$ cat src/rtl/lane_bundle_pkg.sv
// Shared types and constants for the lane bundle receiver.
// Hamming(21,16): parity bit i sits at code position 2^i; data bits 0..15 occupy
// the remaining positions 3,5,6,7,9..15,17..21 in ascending order.
package lane_bundle_pkg;

  localparam int LANES  = 5;
  localparam int SEL_W  = 3;
  localparam int DATA_W = 16;
  localparam int PAR_W  = 5;
  localparam int CODE_W = DATA_W + PAR_W;

  typedef enum logic [1:0] {
    ERR_NONE   = 2'b00,
    ERR_CORR   = 2'b01,
    ERR_UNCORR = 2'b10
  } err_e;

  // Code position of each data bit (index 0 is the rightmost entry).
  localparam logic [DATA_W-1:0][PAR_W-1:0] DATA_POS = {
    5'd21, 5'd20, 5'd19, 5'd18, 5'd17, 5'd15, 5'd14, 5'd13,
    5'd12, 5'd11, 5'd10, 5'd9,  5'd7,  5'd6,  5'd5,  5'd3
  };

  // PAR_MASK[i]: data bits whose code position has bit i set.
  localparam logic [PAR_W-1:0][DATA_W-1:0] PAR_MASK = {
    16'hF800, 16'h07F0, 16'hC78E, 16'h366D, 16'hAD5B
  };

  // One queued word.
  typedef struct packed {
    logic [DATA_W-1:0] data;
    logic [SEL_W-1:0]  lane;
    err_e              err;
  } fifo_entry_t;

  // Check bits a transmitter would attach to this payload.
  function automatic logic [PAR_W-1:0] calc_parity(input logic [DATA_W-1:0] data);
    logic [PAR_W-1:0] par;
    for (int i = 0; i < PAR_W; i++) begin
      par[i] = ^(data & PAR_MASK[i]);
    end
    return par;
  endfunction

endpackage

$ cat src/rtl/lane_hamming_dec.sv
// Combinational single-error-correcting Hamming(21,16) decoder.
module lane_hamming_dec
  import lane_bundle_pkg::*;
(
  input  logic [DATA_W-1:0] data_i,
  input  logic [PAR_W-1:0]  par_i,
  output logic [DATA_W-1:0] data_o,
  output err_e              err_o
);

  logic [PAR_W-1:0] syn;

  // Syndrome points at the failing code position; flip it when it is a data bit.
  always_comb begin
    // NOTE: every always_comb output gets a default first so no path leaves it unassigned (no latch).
    syn    = par_i ^ calc_parity(data_i);
    data_o = data_i;
    err_o  = ERR_NONE;
    if (syn == '0) begin
      err_o = ERR_NONE;
    end else if (syn > PAR_W'(CODE_W)) begin
      err_o = ERR_UNCORR;
    end else begin
      // Power-of-two syndromes hit a check bit: no DATA_POS matches, payload passes untouched.
      err_o = ERR_CORR;
      for (int j = 0; j < DATA_W; j++) begin
        if (syn == DATA_POS[j]) data_o[j] = ~data_i[j];
      end
    end
  end

endmodule

$ cat src/rtl/lane_bundle_rx.sv
// Receive end of the 5-lane {data,valid,parity} bundle: lane capture, Hamming
// correction, output FIFO with ready/valid, saturating status counters.
// Build option: LANE_RX_DROP_UNCORR_EN keeps uncorrectable words out of the FIFO.
module lane_bundle_rx
  import lane_bundle_pkg::*;
#(
  parameter  int FIFO_DEPTH = 4,
  parameter  int CNT_W      = 8,
  localparam int PTR_W      = $clog2(FIFO_DEPTH),
  localparam int LVL_W      = PTR_W + 1
) (
  input  logic              clock,
  input  logic              reset,
  input  logic [DATA_W-1:0] io_in_0_data,
  input  logic              io_in_0_valid,
  input  logic [PAR_W-1:0]  io_in_0_parity,
  input  logic [DATA_W-1:0] io_in_1_data,
  input  logic              io_in_1_valid,
  input  logic [PAR_W-1:0]  io_in_1_parity,
  input  logic [DATA_W-1:0] io_in_2_data,
  input  logic              io_in_2_valid,
  input  logic [PAR_W-1:0]  io_in_2_parity,
  input  logic [DATA_W-1:0] io_in_3_data,
  input  logic              io_in_3_valid,
  input  logic [PAR_W-1:0]  io_in_3_parity,
  input  logic [DATA_W-1:0] io_in_4_data,
  input  logic              io_in_4_valid,
  input  logic [PAR_W-1:0]  io_in_4_parity,
  input  logic [SEL_W-1:0]  io_sel,
  input  logic              io_clr_cnt,
  input  logic              io_out_ready,
  output logic              io_out_valid,
  output logic [DATA_W-1:0] io_out_data,
  output logic [SEL_W-1:0]  io_out_lane,
  output logic [1:0]        io_out_err,
  output logic [LVL_W-1:0]  io_level,
  output logic [CNT_W-1:0]  io_corr_cnt,
  output logic [CNT_W-1:0]  io_uncorr_cnt,
  output logic [CNT_W-1:0]  io_drop_cnt
);

  // Lane mux
  logic              sel_valid;
  logic [DATA_W-1:0] sel_data;
  logic [PAR_W-1:0]  sel_par;

  // Stage 1 capture registers
  logic              s1_valid_q, s1_valid_d;
  logic [DATA_W-1:0] s1_data_q, s1_data_d;
  logic [PAR_W-1:0]  s1_par_q, s1_par_d;
  logic [SEL_W-1:0]  s1_lane_q, s1_lane_d;

  // Stage 2 decode
  logic [DATA_W-1:0] dec_data;
  err_e              dec_err;

  // FIFO
  fifo_entry_t       fifo_mem_q [FIFO_DEPTH];
  fifo_entry_t       head;
  logic [PTR_W-1:0]  wr_ptr_q, wr_ptr_d;
  logic [PTR_W-1:0]  rd_ptr_q, rd_ptr_d;
  logic [LVL_W-1:0]  level_q, level_d;
  logic              full, pop, push_req, push, drop;

  // Counters
  logic [CNT_W-1:0]  corr_cnt_q, corr_cnt_d;
  logic [CNT_W-1:0]  uncorr_cnt_q, uncorr_cnt_d;
  logic [CNT_W-1:0]  drop_cnt_q, drop_cnt_d;

  // Route the selected lane; out-of-range selects present nothing.
  always_comb begin
    sel_valid = 1'b0;
    sel_data  = '0;
    sel_par   = '0;
    case (io_sel)
      3'd0: begin sel_valid = io_in_0_valid; sel_data = io_in_0_data; sel_par = io_in_0_parity; end
      3'd1: begin sel_valid = io_in_1_valid; sel_data = io_in_1_data; sel_par = io_in_1_parity; end
      3'd2: begin sel_valid = io_in_2_valid; sel_data = io_in_2_data; sel_par = io_in_2_parity; end
      3'd3: begin sel_valid = io_in_3_valid; sel_data = io_in_3_data; sel_par = io_in_3_parity; end
      3'd4: begin sel_valid = io_in_4_valid; sel_data = io_in_4_data; sel_par = io_in_4_parity; end
      default: ;
    endcase
  end

  lane_hamming_dec u_dec (
    .data_i (s1_data_q),
    .par_i  (s1_par_q),
    .data_o (dec_data),
    .err_o  (dec_err)
  );

  assign full         = (level_q == LVL_W'(FIFO_DEPTH));
  assign io_out_valid = (level_q != '0);
  assign pop          = io_out_valid && io_out_ready;
  assign head         = fifo_mem_q[rd_ptr_q];

`ifdef LANE_RX_DROP_UNCORR_EN
  assign push_req = s1_valid_q && (dec_err != ERR_UNCORR);
`else
  assign push_req = s1_valid_q;
`endif

  // A pop in the same cycle frees the slot the push needs.
  assign push = push_req && (!full || pop);
  assign drop = push_req && !push;

  // Next-state for capture stage, FIFO pointers and status counters.
  always_comb begin
    s1_valid_d = sel_valid;
    s1_data_d  = sel_valid ? sel_data : s1_data_q;
    s1_par_d   = sel_valid ? sel_par : s1_par_q;
    s1_lane_d  = sel_valid ? io_sel : s1_lane_q;

    wr_ptr_d = push ? wr_ptr_q + 1'b1 : wr_ptr_q;
    rd_ptr_d = pop ? rd_ptr_q + 1'b1 : rd_ptr_q;
    level_d  = level_q;
    if (push && !pop) level_d = level_q + LVL_W'(1);
    if (pop && !push) level_d = level_q - LVL_W'(1);

    corr_cnt_d   = corr_cnt_q;
    uncorr_cnt_d = uncorr_cnt_q;
    drop_cnt_d   = drop_cnt_q;
    if (io_clr_cnt) begin
      corr_cnt_d   = '0;
      uncorr_cnt_d = '0;
      drop_cnt_d   = '0;
    end else begin
      if (s1_valid_q && dec_err == ERR_CORR && corr_cnt_q != '1)
        corr_cnt_d = corr_cnt_q + CNT_W'(1);
      if (s1_valid_q && dec_err == ERR_UNCORR && uncorr_cnt_q != '1)
        uncorr_cnt_d = uncorr_cnt_q + CNT_W'(1);
      if (drop && drop_cnt_q != '1)
        drop_cnt_d = drop_cnt_q + CNT_W'(1);
    end
  end

  // Control and status state, cleared by reset.
  always_ff @(posedge clock or posedge reset) begin
    // NOTE: sequential state uses non-blocking assignments so every flop samples pre-edge values.
    if (reset) begin
      s1_valid_q   <= 1'b0;
      s1_data_q    <= '0;
      s1_par_q     <= '0;
      s1_lane_q    <= '0;
      wr_ptr_q     <= '0;
      rd_ptr_q     <= '0;
      level_q      <= '0;
      corr_cnt_q   <= '0;
      uncorr_cnt_q <= '0;
      drop_cnt_q   <= '0;
    end else begin
      s1_valid_q   <= s1_valid_d;
      s1_data_q    <= s1_data_d;
      s1_par_q     <= s1_par_d;
      s1_lane_q    <= s1_lane_d;
      wr_ptr_q     <= wr_ptr_d;
      rd_ptr_q     <= rd_ptr_d;
      level_q      <= level_d;
      corr_cnt_q   <= corr_cnt_d;
      uncorr_cnt_q <= uncorr_cnt_d;
      drop_cnt_q   <= drop_cnt_d;
    end
  end

  // FIFO storage write port.
  always_ff @(posedge clock) begin
    // NOTE: storage is not reset; stale entries are unobservable because outputs are gated by level.
    if (push) fifo_mem_q[wr_ptr_q] <= '{data: dec_data, lane: s1_lane_q, err: dec_err};
  end

  assign io_out_data   = io_out_valid ? head.data : '0;
  assign io_out_lane   = io_out_valid ? head.lane : '0;
  assign io_out_err    = io_out_valid ? head.err : ERR_NONE;
  assign io_level      = level_q;
  assign io_corr_cnt   = corr_cnt_q;
  assign io_uncorr_cnt = uncorr_cnt_q;
  assign io_drop_cnt   = drop_cnt_q;

endmodule

$ cat config.mk
export PLATFORM = asap7
export DESIGN_NAME = lane_bundle_rx
export DESIGN_NICKNAME = d
export VERILOG_FILES = /design/src/rtl/lane_bundle_pkg.sv /design/src/rtl/lane_hamming_dec.sv /design/src/rtl/lane_bundle_rx.sv
export SDC_FILE = /design/constraint.sdc
export NUM_CORES = 1
export LEC_CHECK = 0
export ABC_AREA = 1
export BUFFER_PORTS_ARGS = -buffer_cell BUFx2_ASAP7_75t_R
export CORE_MARGIN = 1.2
export CORE_UTILIZATION = 30
export CORNER = TC
export DETAILED_ROUTE_END_ITERATION = 6
export GPL_TIMING_DRIVEN = 0
export SYNTH_ARGS = -nofsm -noshare
export SYNTH_HDL_FRONTEND = slang
export SYNTH_SLANG_ARGS = --single-unit
$ cat constraint.sdc
# times in ps, capacitances in fF
create_clock -name clock -period 640 [get_ports clock]
set_input_delay 96 -clock clock [delete_from_list [all_inputs] [get_ports clock]]
set_output_delay 96 -clock clock [all_outputs]
set_load 10 [all_outputs]
==> results of run 1 <==
[critical path, delay by kind of cell (launching register included)]
kind | cells | cell delay, ps
buffers and inverters | 4 | 142
AOI/OAI and AO/OA | 3 | 68
DFF | 1 | 55
[worst paths after layout]
check                                    to  slack, ps
setup / recovery             io_out_data[0]        191
hold / removal             io_uncorr_cnt[4]         19
setup reg to reg           io_uncorr_cnt[4]        218
hold reg to reg                 s1_par_q[2]         61
max in group asynchronous       s1_par_q[0]        547
min in group clock             s1_lane_q[1]         35
[cell type report]
| class | count | area (um^2) |
|---|---|---|
| Buffer | 58 | 4.26 |
| Clock buffer | 19 | 4.01 |
| Inverter | 75 | 3.31 |
| Clock inverter | 13 | 3.16 |
| Timing Repair Buffer | 166 | 12.5 |
| Sequential cell | 140 | 45.7 |
| Tap cell | 148 | 4.32 |
| Multi-Input combinational cell | 646 | 68.3 |
| Fill cell | 1937 | 253 |
| Tie cell | 56 | 2.45 |
[cell usage after synthesis, types with 2 or more instances]
master	instances	area (um^2)
AO21x1	127	11.1
BUFx2	56	4.08
NOR3x1	3	0.481
AND3x1	30	2.62
AND2x2	75	6.56
AND4x1	11	1.12
OR3x1	19	1.66
NOR2x1	65	5.69
OR4x1	4	0.408
DFFASRHQNx1	56	21.2
AOI21x1	113	13.2
OA211x2	14	1.63
NAND2x1	47	4.11
XNOR2x2	13	2.08
AO32x1	37	4.32
DFFHQNx1	84	24.5
NAND3x1	6	0.962
XOR2x1	3	0.525
OA21x2	4	0.408
NAND2x2	5	0.729
INVx1	74	3.24
XOR2x2	52	8.34
BUFx3	2	0.175
OAI21x1	9	1.05
AO22x1	2	0.262
OR4x2	3	0.350
[routing by layer]
layer	vias to the layer above	share of wire [%]	global-route usage (%)
M5	0	2.6	1.59
M6	0	0	0
M2	4869	40	15.5
M3	454	47	13.4
M4	80	9.9	3.12
M7	-	0	0
M1	3550	-	-
[logic make-up after synthesis]
family                    share of synthesized area (%)
AOI/OAI and AO/OA                                  26.4
and+or+nand+nor                                    20.7
other                                            0.0360
xor gates and xnor gates                           9.00
DFF                                                37.6
buffers and inverters                              6.21
[power groups by stage]
stage | Combinational, mW | Clock [mW] | Sequential (mW)
after floorplan | 0.966 | 0 | 0.458
after global placement | 1.12 | 0 | 0.468
after detailed placement | 1.13 | 0 | 0.468
after CTS | 1.13 | 0.282 | 0.460
after global routing | 1.17 | 0.290 | 0.466
final | 1.12 | 0.279 | 0.459
[registers in the layout, summed over array words and instances, names as in the netlist]
name and flops:
io_corr_cnt 8, io_drop_cnt 8, wr_ptr_q 2, io_level 3, io_uncorr_cnt 8, s1_lane_q 3, fifo_mem_q 84, s1_data_q 16
rd_ptr_q 2, push_req 1, s1_par_q 5
[per-stage QoR]
| step | total power [mW] | utilization (%) | setup slack (ps) | hold WS, ps |
|---|---|---|---|---|
| finish | 1.86 | 36.9 | 191 | 18.7 |
| global route | 1.93 | 36.9 | 177 | 15.7 |
| CTS | 1.87 | 36.9 | 188 | 15.1 |
| detailed placement | 1.60 | 35.1 | 218 | 61.7 |
| global placement | 1.59 | 34.9 | 220 | 60.6 |
| floorplan | 1.42 | - | 257 | 58.2 |
==> impl_metrics.env, run 1 <==
export IMPL_dr_wl_m4_um=286
export IMPL_drt_pre_antenna_iters=4
export IMPL_maxCapViolations=0
export IMPL_startpoint="rd_ptr_q[1]"
export IMPL_num_vias=8953
export IMPL_dr_first_iter_drc_count=116
export IMPL_grt_pass1_vias=8476
export IMPL_dp_cells=1289
export IMPL_maxSlewViolCount=0
export IMPL_synth_cell_area_um2=122
export IMPL_wl_per_cell_um=2.19
export IMPL_coreArea_um2=401
export IMPL_crit_required_ps=544
export IMPL_row_count=74
export IMPL_synth_seq_area_share_pct=37.6
export IMPL_max_stage_delay_ps=55
export IMPL_leakage_nw=114
export IMPL_syn_avg_cell_area_um2=0.132
export IMPL_power_switching_uw=880
export IMPL_place_congestion=0.539
export IMPL_endpoint_kind="primary output"
export IMPL_status="finished clean"
export IMPL_dpl_hpwl_um=2270
export IMPL_numCtsBuffers=17
export IMPL_drc=0
export IMPL_die_y_um=22.5
export IMPL_p_int_uw=980
export IMPL_postCtsHoldBufs=0
export IMPL_worstReg2RegStart="s1_data_q[0]"
export IMPL_startpoint_type="flop"
export IMPL_ys_types=32
export IMPL_cp_arrival_ps=353
export IMPL_fin_crit_ps=449
export IMPL_m3_length_um=1360
export IMPL_sw_frac_of_total_pct=47.3
export IMPL_combinationalPowerShare_pct=60.3
export IMPL_hold_viol=0
export IMPL_rr_worst_depth=11
export IMPL_start_util_pct=30.3
export IMPL_io_buffers=164
export IMPL_cts_setup_buffers=0
export IMPL_p_seq_share_pct=24.7
export IMPL_slew_headroom_pct=71.4
export IMPL_dpl_instance_area_um2=141
export IMPL_grt_pass1_wl_um=4470
export IMPL_fmax_mhz=2220
export IMPL_finalSetupTns_ps=0
export IMPL_syn_to_final_growth_pct=21.8
export IMPL_peakVddDrop_mv=4.50
export IMPL_power_frac_clock_pct=15.0
export IMPL_slowest_stage="DFFASRHQNx1"
export IMPL_viasPerCell=6.78
export IMPL_finalClockSkew_ps=6.97
export IMPL_io_pins=166
export IMPL_m2_length_um=1170
export IMPL_layout_worst_path_cycle_share_pct=70.2
export IMPL_tightest_slew_ps=91.5
export IMPL_path_class="reg2out"
export IMPL_rsz0062_at_grt="false"
export IMPL_final_cell_mix="BUFx2, AO21x1, AOI21x1"
export IMPL_clk_pin_slew_ps=17
export IMPL_final_common_cell="BUFx2"
export IMPL_dieArea_um2=508
export IMPL_clkLatencyLatePin_ps=87
export IMPL_yosys_most_used_dff="DFFHQNx1"
export IMPL_crit_chain="BUFx2, INVx1, BUFx2, AO21x1, AO21x1, AOI21x1, BUFx2"
export IMPL_nets=1277
export IMPL_dieWidth_um=22.5
export IMPL_cts_tree="done"
export IMPL_ant_nets=0
export IMPL_setup_viol=0
export IMPL_grt_max_degree=29
export IMPL_synthArstFlopShare_pct=40.0
export IMPL_cp_max_fo=10
export IMPL_crit_top_cell="BUFx2"
export IMPL_diodes=0
export IMPL_final_area_um2=148
export IMPL_htree_levels=4
export IMPL_netlist_instances=920
export IMPL_hp_class="in2async"
export IMPL_power_density_nw_per_um2=12600
export IMPL_wl_um=2890
export IMPL_final_cell_count_no_fill=1321
export IMPL_ys_ff_latch=140
export IMPL_grt_use_total_pct=6.88
export IMPL_clockBufferDepth=2
export IMPL_clock_sinks=140
export IMPL_drive_above_1_share_pct=36.4
export IMPL_grt_overflow_total=0
export IMPL_clock_root_buffer="BUFx4"
export IMPL_postCtsResizedCells=0
export IMPL_synth_warnings=1
Power figures use the tool's default switching activity.
==> inputs of run 2 (changes only) <==
Clock period 640 ps to 460 ps, I/O delays scaled along.
==> run 2 against run 1 <==
Die area unchanged; worst hold slack got worse by 9.6 ps; sequential power increased by 39%; total power increased by 39%; largest power group unchanged; clock-buffer cell count unchanged; flip-flop and latch count unchanged; register-to-register slack got worse by 180 ps; highest routed layer unchanged; final cell count about the same; critical endpoint unchanged; routed wire length about the same; global-route usage about the same; clock skew decreased by 0.28 ps.
==> impl_metrics.env, run 2 (synthesized netlist as in run 1, its figures left out) <==
export IMPL_drc=0
export IMPL_dpl_hpwl_um=2270
export IMPL_rsz0062_at_grt="false"
export IMPL_syn_to_final_growth_pct=21.8
export IMPL_slew_headroom_pct=71.4
export IMPL_coreArea_um2=401
export IMPL_layout_worst_path_cycle_share_pct=91.8
export IMPL_grt_use_total_pct=6.89
export IMPL_hold_slack_ps=9.07
export IMPL_grt_overflow_total=0
export IMPL_fillers=1937
export IMPL_grt_pass1_wl_um=4480
export IMPL_path_class="reg2out"
export IMPL_leakage_nw=114
export IMPL_dp_cells=1289
export IMPL_numCtsBuffers=17
export IMPL_finalClockSkew_ps=6.69
export IMPL_p_total_mw=2.59
export IMPL_drive_above_1_share_pct=36.5
export IMPL_fin_crit_ps=422
export IMPL_crit_chain="BUFx2, INVx1, BUFx2, AO21x1, AO21x1, AOI21x1, BUFx2"
export IMPL_wl_per_cell_um=2.19
export IMPL_hp_class="in2reg"
export IMPL_startpoint_type="flop"
export IMPL_status="finished clean"
export IMPL_drt_pre_antenna_iters=4
export IMPL_clk_pin_slew_ps=17
export IMPL_crit_buf_inv=4
export IMPL_setup_viol=0
export IMPL_postCtsHoldBufs=1
export IMPL_crit_top_cell="BUFx2"
export IMPL_clkLatencyLatePin_ps=87
export IMPL_io_pins=166
export IMPL_place_congestion=0.539
export IMPL_fmax_mhz=2370
export IMPL_grt_max_degree=29
export IMPL_endpoint_kind="primary output"
export IMPL_largest_register="fifo_mem_q"
export IMPL_crit_required_ps=391
export IMPL_final_cell_count_no_fill=1322
export IMPL_htree_levels=4
export IMPL_clock_root_buffer="BUFx4"
export IMPL_grt_pass1_vias=8488
export IMPL_cp_max_fo=10
export IMPL_largest_reg_flops=84
export IMPL_row_count=74
export IMPL_peakVddDrop_mv=6.27
export IMPL_clock_sinks=140
export IMPL_maxSlewViolCount=0
export IMPL_cp_arrival_ps=353
export IMPL_ant_nets=0
export IMPL_num_vias=8975
export IMPL_start_util_pct=30.3
export IMPL_diodes=0
export IMPL_maxCapViolations=0
export IMPL_power_density_nw_per_um2=17500
export IMPL_cp_top_family="buffers and inverters"
export IMPL_slowest_stage="DFFASRHQNx1"
export IMPL_final_common_cell="BUFx2"
export IMPL_dieArea_um2=508
export IMPL_postCtsResizedCells=0
export IMPL_clockBufferDepth=2
export IMPL_dieWidth_um=22.5
export IMPL_reg_largest_list="fifo_mem_q (84), s1_data_q (16)"
export IMPL_die_y_um=22.5
export IMPL_viasPerCell=6.79
export IMPL_finalSetupTns_ps=0
export IMPL_nets=1278
export IMPL_fin_util_pct=36.9
export IMPL_io_buffers=164
export IMPL_dr_first_iter_drc_count=136
export IMPL_wl_um=2890
export IMPL_tightest_slew_ps=91.5
export IMPL_final_cell_mix="BUFx2, AO21x1, AOI21x1"
export IMPL_cts_setup_buffers=0
export IMPL_cts_tree="done"
export IMPL_hold_viol=0
export IMPL_max_stage_delay_ps=55
run 2: cell types whose count changed in the layout (fill, tap and decap cells not counted), sizes merged:
cell  before  now
BUF      243  244
run 2: power by group:
group | internal, mW | leakage [nW] | switching [mW] | total, mW
registers | 0.553 | 28.0 | 0.0854 | 0.639
clock network | 0.206 | 8.24 | 0.182 | 0.388
logic | 0.605 | 77.3 | 0.957 | 1.56
run 2: worst register-to-register path: cells and delay by family (launching register included):
family | cells | stage delay (ps)
XOR/XNOR | 2 | 98
AO/OA/AOI/OAI | 3 | 101
AND/OR/NAND/NOR | 6 | 116
flip-flops | 1 | 86
run 2: final timing paths:
| check | start | endpoint | slack [ps] | depth (start not counted) |
|---|---|---|---|---|
| max in group asynchronous | reset | s1_par_q[0] | 377 | 4 |
| worst min-delay path | io_in_2_valid | s1_lane_q[1] | 9 | 2 |
| worst max-delay path | rd_ptr_q[1] | io_out_data[0] | 38 | 7 |
| worst min register to register | s1_par_q[2] | s1_par_q[2] | 60 | 1 |
| worst max register to register | s1_data_q[0] | io_uncorr_cnt[4] | 38 | 11 |
| min in group asynchronous | reset | io_uncorr_cnt[4] | 10 | 3 |
run 2: layer usage:
layer,wire (um),global-route usage [%],up-vias
M2,1160,15.5,4885
M4,284,3.12,77
M5,74,1.59,0
M3,1370,13.4,461
M6,0,0,0
M7,0,0,-
M1,-,-,3552
run 2: layout make-up:
cell class	instances	area [um^2]	area share (%)
Clock buffer	19	4.01	2.71
Multi-Input combinational cell	646	68.3	46.1
Clock inverter	13	3.16	2.14
Tie cell	56	2.45	1.65
Timing Repair Buffer	167	12.6	8.51
Buffer	58	4.26	2.87
Inverter	75	3.31	2.23
Tap cell	148	4.32	2.91
Sequential cell	140	45.7	30.9
run 2: per-stage QoR:
stage          area [um^2]  setup slack, ps
6_report               148             37.7
5_1_grt                148             19.1
2_1_floorplan          124             77.5
3_5_place_dp           141             37.8
4_1_cts                148             34.9
3_3_place_gp           140             40.2
==> inputs of run 3 (changes only) <==
Settings changed: CAP_MARGIN from default to 5, REMOVE_ABC_BUFFERS from default to 1.
==> run 3 against run 2 <==
Fmax fell by 3.6%; register-to-register slack got worse by 3 ps; routed wire length is 4.2% lower; utilization shrank 0.54 points; final cell count down 3.6%; via count is 1.6% lower; clock power up 11%; sequential share of layout area up 0.46 points; combinational power about the same; worst setup slack got worse by 16 ps; non-clock buffer count decreased by 47.
==> impl_metrics.env, run 3 (synthesized netlist as in run 1, its figures left out) <==
export IMPL_num_vias=8835
export IMPL_htree_levels=4
export IMPL_rsz0062_at_grt="false"
export IMPL_maxCapViolations=0
export IMPL_io_pins=166
export IMPL_ant_nets=0
export IMPL_wl_per_cell_um=2.17
export IMPL_clock_sinks=140
export IMPL_peakVddDrop_mv=4.94
export IMPL_startpoint="io_sel[0]"
export IMPL_die_y_um=22.5
export IMPL_io_buffers=165
export IMPL_startpoint_type="input pin"
export IMPL_leakage_nw=113
export IMPL_drc=0
export IMPL_fmax_mhz=2280
export IMPL_dr_first_iter_drc_count=138
export IMPL_clk_pin_slew_ps=16
export IMPL_wl_um=2770
export IMPL_start_util_pct=30.3
export IMPL_final_common_cell="BUFx2"
export IMPL_layout_worst_path_cycle_share_pct=95.2
export IMPL_dieWidth_um=22.5
export IMPL_endpoint_kind="flop"
export IMPL_slew_headroom_pct=17.7
export IMPL_cts_tree="done"
export IMPL_clkLatencyLatePin_ps=86
export IMPL_rrSetupSlack_ps=35
export IMPL_min_from="io_in_2_valid"
export IMPL_status="finished clean"
export IMPL_row_count=74
export IMPL_grt_pass1_wl_um=4380
export IMPL_syn_to_final_growth_pct=20.0
export IMPL_final_area_um2=146
export IMPL_dieArea_um2=508
export IMPL_worstReg2RegStart="s1_data_q[0]"
export IMPL_diodes=0
export IMPL_coreArea_um2=401
export IMPL_grt_pass1_vias=8263
export IMPL_fillers=1933
export IMPL_dpl_instance_area_um2=138
export IMPL_largest_reg_flops=84
export IMPL_crit_required_ps=517
export IMPL_power_density_nw_per_um2=18000
export IMPL_reg_largest_list="fifo_mem_q (84), s1_data_q (16)"
export IMPL_place_congestion=0.526
export IMPL_p_total_mw=2.63
export IMPL_fin_util_pct=36.4
export IMPL_pre_cts_ws_ps=-274
export IMPL_maxSlewViolCount=0
export IMPL_grt_overflow_total=0
export IMPL_largest_register="fifo_mem_q"
export IMPL_drt_pre_antenna_iters=5
export IMPL_hold_slack_ps=11.6
export IMPL_path_class="in2reg"
export IMPL_setup_ws_ps=22.0
export IMPL_clockBufferDepth=2
export IMPL_numCtsBuffers=17
export IMPL_viasPerCell=6.93
export IMPL_grt_use_total_pct=6.65
export IMPL_grt_max_degree=45
export IMPL_final_cell_mix="BUFx2, AO21x1, AOI21x1"
export IMPL_tightest_slew_ps=263
export IMPL_finalClockSkew_ps=6.49
export IMPL_hold_viol=0
export IMPL_setup_viol=0
export IMPL_dpl_hpwl_um=2030
export IMPL_clock_root_buffer="BUFx4"
export IMPL_nets=1231
export IMPL_cp_arrival_ps=495
export IMPL_fin_crit_ps=438
export IMPL_hp_class="in2reg"
export IMPL_drive_above_1_share_pct=35.0
export IMPL_cp_max_fo=44
==> run 3: worst paths after layout <==
kind / endpoint / cells past startpoint
setup / recovery: s1_data_q[9] / 8
hold / removal: s1_lane_q[1] / 2
setup reg to reg: io_uncorr_cnt[5] / 11
hold reg to reg: io_drop_cnt[3] / 1
max in group asynchronous: rd_ptr_q[1] / 5
min in group asynchronous: io_corr_cnt[2] / 3
==> run 3: area by class of cell <==
type                    instances  area [um^2]  share of cell area (%)
multi-input cells             646         68.4                    46.9
flip-flops and latches        140         45.7                    31.3
repair buffers                178         14.1                    9.69
clock buffers                  24         5.51                    3.78
well taps                     148         4.32                    2.96
inverters                      75         3.47                    2.38
tie cells                      56         2.45                    1.68
clock inverters                 8         1.92                    1.32
==> run 3: critical path: stages <==
cell     delay (ps)
BUFx2            32
NOR2x1          107
AO32x1           67
OR2x2            28
NOR2x2           47
INVx3            52
OA211x2          60
AOI21x1          14
==> run 3: repair_timing <==
item                                    4_1_cts  5_1_grt
hold endpoints to repair                     13        0
gates resized for setup                      10        6
hold buffers                                  1        0
cloned                                        0        0
endpoints found under the setup margin      112       85
setup buffers                                 3        2
==> run 3: where the power goes <==
group / leakage (nW) / switching [mW] / internal (mW)
sequential: 28.0 / 0.0863 / 0.554
clock: 9.51 / 0.164 / 0.265
combinational: 75.1 / 0.949 / 0.612
==> run 3: per-layer routing <==
metal / GRT usage [%] / part of all wire, % / wire, um
M2: 15.6 / 42 / 1160
M3: 12.5 / 46 / 1280
M4: 3.03 / 9.4 / 261
M5: 1.44 / 2.3 / 65
M6: 0 / 0 / 0
M7: 0 / 0 / 0
==> run 3: stage by stage <==
| step | TNS (ps) | cells |
|---|---|---|
| after global placement | -14907 | 1230 |
| after global routing | 0 | 1275 |
| after detailed placement | -10938 | 1237 |
| after floorplan | -2700 | 917 |
| after CTS | 0 | 1273 |
| final | 0 | 1275 |
